==> src/rtl/lb_sched_pkg.sv <==
// Shared types and constants for the line buffer scheduler and its occupancy tracker.
package lb_sched_pkg;

    localparam int N_BANKS = 4;
    localparam int BANK_W  = 2;
    localparam int OCC_W   = 3;

    typedef enum logic [2:0] {
        S_IDLE = 3'd0,
        S_WAIT = 3'd1,
        S_PROC = 3'd2,
        S_ADV  = 3'd3,
        S_DONE = 3'd4
    } state_t;

endpackage

==> src/rtl/lb_occupancy_tracker.sv <==
// Write/read bank pointers and line occupancy of the 4-bank circular line buffer,
// with a sticky overrun flag for a line written into a full buffer.
module lb_occupancy_tracker
    import lb_sched_pkg::*;
(
    input  logic              clk,
    input  logic              reset,
    input  logic              enable,
    input  logic              inc,
    input  logic              drop,
    input  logic              clear,
    output logic [BANK_W-1:0] wr_ptr,
    output logic [BANK_W-1:0] rd_base,
    output logic [OCC_W-1:0]  occ,
    output logic              err_overrun
);

    localparam logic [OCC_W-1:0] OCC_FULL = OCC_W'(N_BANKS);

    logic [BANK_W-1:0] wr_ptr_q, wr_ptr_d;
    logic [BANK_W-1:0] rd_base_q, rd_base_d;
    logic [OCC_W-1:0]  occ_q, occ_d;
    logic              err_q, err_d;

    always_comb begin
        wr_ptr_d  = wr_ptr_q;
        rd_base_d = rd_base_q;
        occ_d     = occ_q;
        err_d     = err_q;
        if (clear) begin
            wr_ptr_d  = '0;
            rd_base_d = '0;
            occ_d     = '0;
        end else if (enable) begin
            if (inc)
                wr_ptr_d = wr_ptr_q + 1'b1;
            if (drop)
                rd_base_d = rd_base_q + 1'b1;
            // A write into a full buffer still advances the pointer but cannot raise occupancy.
            if (inc && !drop) begin
                if (occ_q == OCC_FULL)
                    err_d = 1'b1;
                else
                    occ_d = occ_q + 1'b1;
            end else if (drop && !inc && occ_q != '0) begin
                occ_d = occ_q - 1'b1;
            end
        end
    end

    always_ff @(posedge clk or posedge reset) begin
        if (reset) begin
            wr_ptr_q  <= '0;
            rd_base_q <= '0;
            occ_q     <= '0;
            err_q     <= 1'b0;
        end else begin
            wr_ptr_q  <= wr_ptr_d;
            rd_base_q <= rd_base_d;
            occ_q     <= occ_d;
            err_q     <= err_d;
        end
    end

    assign wr_ptr      = wr_ptr_q;
    assign rd_base     = rd_base_q;
    assign occ         = occ_q;
    assign err_overrun = err_q;

endmodule

==> src/rtl/line_buffer_scheduler.sv <==
// Frame sequencer between the UART line importer and the 3x3 window filter:
// waits for three buffered lines, streams one row of columns, drops the oldest line, requests the next.
module line_buffer_scheduler
    import lb_sched_pkg::*;
#(
    parameter int LINE_W      = 512,
    parameter int IMG_H       = 512,
    parameter int ADDR_W      = 9,
    parameter int PRIME_LINES = 4
) (
    input  logic              clk,
    input  logic              reset,
    input  logic              start,
    input  logic              wr_line_done,
    input  logic              rd_ready,
    output logic [BANK_W-1:0] wr_bank,
    output logic [BANK_W-1:0] rd_bank_top,
    output logic [BANK_W-1:0] rd_bank_mid,
    output logic [BANK_W-1:0] rd_bank_bot,
    output logic [ADDR_W-1:0] rd_addr,
    output logic              rd_en,
    output logic [8:0]        out_row,
    output logic              line_req,
    output logic              busy,
    output logic              frame_done,
    output logic              err_overrun
);

    localparam logic [ADDR_W-1:0] LAST_COL  = ADDR_W'(LINE_W - 1);
    localparam logic [9:0]        REQ_MAX   = 10'(IMG_H);
    localparam logic [8:0]        LAST_ROWS = 9'(IMG_H - 2);

    state_t            state_q, state_d;
    logic [ADDR_W-1:0] rd_addr_q, rd_addr_d;
    logic [8:0]        row_cnt_q, row_cnt_d;
    logic [8:0]        out_row_q, out_row_d;
    logic [9:0]        req_cnt_q, req_cnt_d;
    logic              line_req_q, line_req_d;
    logic              frame_done_q, frame_done_d;

    logic [BANK_W-1:0] wr_ptr;
    logic [BANK_W-1:0] rd_base;
    logic [OCC_W-1:0]  occ;
    logic [8:0]        row_nxt;

    lb_occupancy_tracker u_occ (
        .clk         (clk),
        .reset       (reset),
        .enable      (state_q != S_IDLE),
        .inc         (wr_line_done),
        .drop        (state_q == S_ADV),
        .clear       (state_q == S_DONE),
        .wr_ptr      (wr_ptr),
        .rd_base     (rd_base),
        .occ         (occ),
        .err_overrun (err_overrun)
    );

    assign rd_en   = (state_q == S_PROC) && rd_ready;
    assign row_nxt = row_cnt_q + 9'd1;

    always_comb begin
        state_d      = state_q;
        rd_addr_d    = rd_addr_q;
        row_cnt_d    = row_cnt_q;
        out_row_d    = out_row_q;
        req_cnt_d    = req_cnt_q;
        line_req_d   = 1'b0;
        frame_done_d = 1'b0;
        case (state_q)
            S_IDLE: begin
                if (start) begin
                    state_d   = S_WAIT;
                    req_cnt_d = 10'(PRIME_LINES);
                    row_cnt_d = '0;
                    out_row_d = 9'd1;
                    rd_addr_d = '0;
                end
            end
            S_WAIT: begin
                if (occ >= 3'd3)
                    state_d = S_PROC;
            end
            S_PROC: begin
                if (rd_en) begin
                    if (rd_addr_q == LAST_COL) begin
                        rd_addr_d = '0;
                        state_d   = S_ADV;
                    end else begin
                        rd_addr_d = rd_addr_q + 1'b1;
                    end
                end
            end
            S_ADV: begin
                row_cnt_d = row_nxt;
                out_row_d = out_row_q + 9'd1;
                if (req_cnt_q < REQ_MAX) begin
                    line_req_d = 1'b1;
                    req_cnt_d  = req_cnt_q + 10'd1;
                end
                // frame_done is registered so it is high for exactly the S_DONE cycle.
                if (row_nxt == LAST_ROWS) begin
                    state_d      = S_DONE;
                    frame_done_d = 1'b1;
                end else begin
                    state_d = S_WAIT;
                end
            end
            S_DONE: state_d = S_IDLE;
            default: state_d = S_IDLE;
        endcase
    end

    always_ff @(posedge clk or posedge reset) begin
        if (reset) begin
            state_q      <= S_IDLE;
            rd_addr_q    <= '0;
            row_cnt_q    <= '0;
            out_row_q    <= '0;
            req_cnt_q    <= '0;
            line_req_q   <= 1'b0;
            frame_done_q <= 1'b0;
        end else begin
            state_q      <= state_d;
            rd_addr_q    <= rd_addr_d;
            row_cnt_q    <= row_cnt_d;
            out_row_q    <= out_row_d;
            req_cnt_q    <= req_cnt_d;
            line_req_q   <= line_req_d;
            frame_done_q <= frame_done_d;
        end
    end

    assign busy       = (state_q != S_IDLE);
    assign wr_bank    = wr_ptr;
    // Read banks present zero while idle so the block comes out of reset with all outputs low.
    assign rd_bank_top = busy ? rd_base          : '0;
    assign rd_bank_mid = busy ? rd_base + 2'd1   : '0;
    assign rd_bank_bot = busy ? rd_base + 2'd2   : '0;
    assign rd_addr    = rd_addr_q;
    assign out_row    = out_row_q;
    assign line_req   = line_req_q;
    assign frame_done = frame_done_q;

endmodule

==> config.mk <==
export PLATFORM = ihp-sg13g2
export DESIGN_NAME = line_buffer_scheduler
export DESIGN_NICKNAME = d
export VERILOG_FILES = /design/src/rtl/lb_sched_pkg.sv /design/src/rtl/lb_occupancy_tracker.sv /design/src/rtl/line_buffer_scheduler.sv
export SDC_FILE = /design/constraint.sdc
export NUM_CORES = 1
export LEC_CHECK = 0
export ABC_AREA = 1
export BUFFER_PORTS_ARGS = -buffer_cell sg13g2_buf_2
export CAP_MARGIN = 0
export CORE_MARGIN = 22
export CORE_UTILIZATION = 40
export CTS_BUF_LIST = sg13g2_buf_4 sg13g2_buf_8 sg13g2_buf_16
export DETAILED_ROUTE_END_ITERATION = 12
export MAX_ROUTING_LAYER = Metal4
export SLEW_MARGIN = 20
export SYNTH_ARGS = -nofsm -noshare
export SYNTH_HDL_FRONTEND = slang
export SYNTH_HIERARCHICAL = 1
export SYNTH_SLANG_ARGS = --single-unit
==> constraint.sdc <==
create_clock -name clk -period 2.9 [get_ports clk]
set_clock_uncertainty 0.2 [all_clocks]
set_input_delay 0.58 -clock clk [delete_from_list [all_inputs] [get_ports clk]]
set_output_delay 0.58 -clock clk [all_outputs]
set_load 0.01 [all_outputs]
==> impl_metrics.tcl <==
set metrics [dict create \
    cts_tree "done" \
    synth_seq_cells 50 \
    seq_area_frac_synth_pct 52.49 \
    viasPerCell 5.712 \
    totalWireLength_um 7845 \
    regToRegSetupSlack_ns 1.38 \
    intPower_uw 1534 \
    numClockSinks 50 \
    path_clk_slew_ns 0.05 \
    ant_nets 0 \
    grt_pass1_vias 2108 \
    nNetsFinal 376 \
    dp_hpwl_um 5991 \
    postCtsSetupBuffers 0 \
    yosys_warnings 4 \
    hold_viol_final 0 \
    dr_wl_metal3_um 3395 \
    reg2reg_from "state_q[0]$_DFFE_PP0P_" \
    setup_tns_ns 0 \
    yosys.area.top_type "dfrbpq_1" \
    finalCriticalPeriod_ns 1.860 \
    slew_headroom_pct 84.31 \
    postSynthCellCount 318 \
    path_class "reg2out" \
    dr_total_vias 2142 \
    drv_cap 0 \
    cp-start-kind "register" \
    antenna_cells 0 \
    reg2reg_to "req_cnt_q[3]$_DFFE_PP0P_" \
    endpoint_kind "output pin" \
    cts.path.max_buffers 2 \
    dieWidth_um 152.0 \
    cp.required_ns 2.12 \
    antenna_found_initial 0 \
    post_cts_resized 0 \
    p_sw_share_pct 29.60 \
    worst_pin_slew_ns 0.3934 \
    worstPathMaxFanout 6 \
    synth_area_um2 4667 \
    clock-root-buffer "buf_4" \
    synth_cell_types 24 \
    p_per_area_nw_per_um2 419.4 \
    p_sw_uw 645.4 \
    power_frac_comb_pct 29.3 \
    cts_hold_buf 0 \
    cts_made_buffers 9 \
    tapCellCount 0 \
    die-area_um2 23110 \
    drt-initial-drc-count 110 \
    grt_pass1_wl_um 12490 \
    fp.dieH_um 152.0 \
    min_from "u_occ/err_overrun$_DFFE_PP0P_" \
    io_buffers 35 \
    leakage_uw 0.4066 \
    final_common_cell "inv_1" \
    gp_congestion 0.6383 \
    min_path_cells 1 \
    post-synth-top-area-fraction_pct 52.49 \
    hp-class "reg2reg" \
    dr.pass1.iters 4 \
    synth_area_leaders "dfrbpq_1 (52%), nand2_1 (7.9%), inv_1 (5.8%)" \
    drive_above_1_share_pct 18.67 \
    final_max_slew_viol_count 0 \
    start_util_pct 41.01 \
    rsz0062_at_grt "false" \
    avgSynthCellArea_um2 14.67 \
    grt_overflow 0 \
    mostFrequentLayoutCells "inv_1 (56), nand2_1 (51), dfrbpq_1 (50)" \
    drc 0 \
    p_clk_share_pct 12.7 \
    rr_worst_depth 10 \
    setup_viol 0 \
    area_growth_pct 11.39 \
    vdd_drop_max_v 0.003424 \
    io_pins 36 \
    totalPowerFinal_uw 2180 \
    hold_end "u_occ/err_overrun$_DFFE_PP0P_" \
    post_drt_wl_per_cell_um 20.92 \
    grt_max_degree 9 \
    wl_metal2_um 4323 \
    status "finished clean" \
    p_seq_share_pct 57.9 \
    drv_fanout 0 \
    max_freq_mhz 537.8 \
    insertion_delay_ns 0.23 \
    htree_num_levels 3 \
    synth_fp_nets 323 \
    min_period_over_period_pct 64.12 \
    metal4_length_um 126 \
    core-area_um2 11380 \
    final_util_pct 45.68 \
    rows 28 \
    arrival_ns 1.08 \
    grt_usage_pct 6.413 \
]
-- metal layers --
| layer | global-route usage, % | share of wire (%) | up-vias |
|---|---|---|---|
| Metal5 | - | 0 | - |
| Metal1 | - | - | 1163 |
| Metal3 | 6.898 | 43 | 27 |
| Metal4 | 0 | 1.6 | 0 |
| Metal2 | 12.19 | 55 | 952 |
-- cell families (layout without fill, tap and decap cells) --
| group | Yosys count | count (layout) | share of synthesized area, % |
|---|---|---|---|
| AND/OR/NAND/NOR | 160 | 160 | 29.90 |
| buffers and inverters | 54 | 111 | 6.454 |
| AO/OA/AOI/OAI | 52 | 52 | 10.54 |
| flip-flops | 50 | 50 | 52.49 |
| XOR/XNOR | 2 | 2 | 0.6221 |
-- power groups by stage --
| stage | Combinational [uW] | Sequential (uW) | Clock (uW) |
|---|---|---|---|
| after floorplan | 424 | 1270 | 0 |
| after global placement | 631 | 1280 | 0 |
| after detailed placement | 644 | 1280 | 0 |
| after CTS | 647 | 1260 | 287 |
| after global routing | 724 | 1280 | 314 |
| final | 639 | 1260 | 278 |
-- state kept, by name, indices dropped and copies added, names as in the netlist --
signal and cells:
row_cnt_q 9, line_req 1, req_cnt_q 10, u_occ/err_overrun 1, frame_done 1, u_occ/wr_ptr 2, state_q 3, rd_addr 9
u_occ/occ 3, u_occ/rd_base 2, out_row 9
-- synthesized netlist by cell type --
library cell and count:
and2_1 2, nor2b_1 9, buf_1 3, a21o_1 2, nor2_2 7, a21oi_1 30, nor3_1 12, inv_1 50
nor2b_2 1, nand3b_1 1, xnor2_1 2, and3_1 3, nor2_1 31, nand2_2 10, a22oi_1 1, o21ai_1 17
nand3_1 16, a21oi_2 2, inv_2 1, nand2b_1 8, dfrbpq_1 50, nand2_1 51, nor3_2 5, nand4_1 4
-- final cells by class --
| class | count | area [um^2] |
|---|---|---|
| clock inverter | 6 | 32.66 |
| fill | 694 | 6182 |
| multi-input combinational | 214 | 1916 |
| timing repair buffer | 45 | 390.1 |
| inverter | 51 | 279.4 |
| clock buffer | 9 | 130.6 |
| sequential | 50 | 2449 |
-- critical path, cell delays in order (launching register included) --
cell and delay [ns]:
dfrbpq_1 0.21, nor2_2 0.08, nand2_1 0.07, inv_1 0.11, nand2_1 0.17, inv_1 0.10, buf_2 0.11
-- through the flow --
stage | area [um^2] | hold WS [ns] | std cells | worst slack, ns
6_report | 5198 | 0.08936 | 375 | 1.041
5_1_grt | 5198 | 0.1085 | 375 | 0.9205
4_1_cts | 5198 | 0.09107 | 375 | 1.021
3_5_place_dp | 5035 | 0.07682 | 360 | 1.146
3_3_place_gp | 5035 | 0.07280 | 360 | 1.158
2_1_floorplan | 4667 | 0.06788 | 318 | 1.180
-- worst max-delay path by stage --
stage	slack, ns	end	cells past startpoint	start
final	1.04	rd_en	6	state_q[0]$_DFFE_PP0P_
after floorplan	1.18	frame_done$_DFF_PP0_	1	reset
after global routing	0.92	rd_en	6	state_q[0]$_DFFE_PP0P_
after detailed placement	1.15	rd_en	4	rd_ready
after global placement	1.16	rd_en	4	rd_ready
after CTS	1.02	rd_en	6	state_q[0]$_DFFE_PP0P_
No activity file was read; power rests on OpenSTA's default activity.
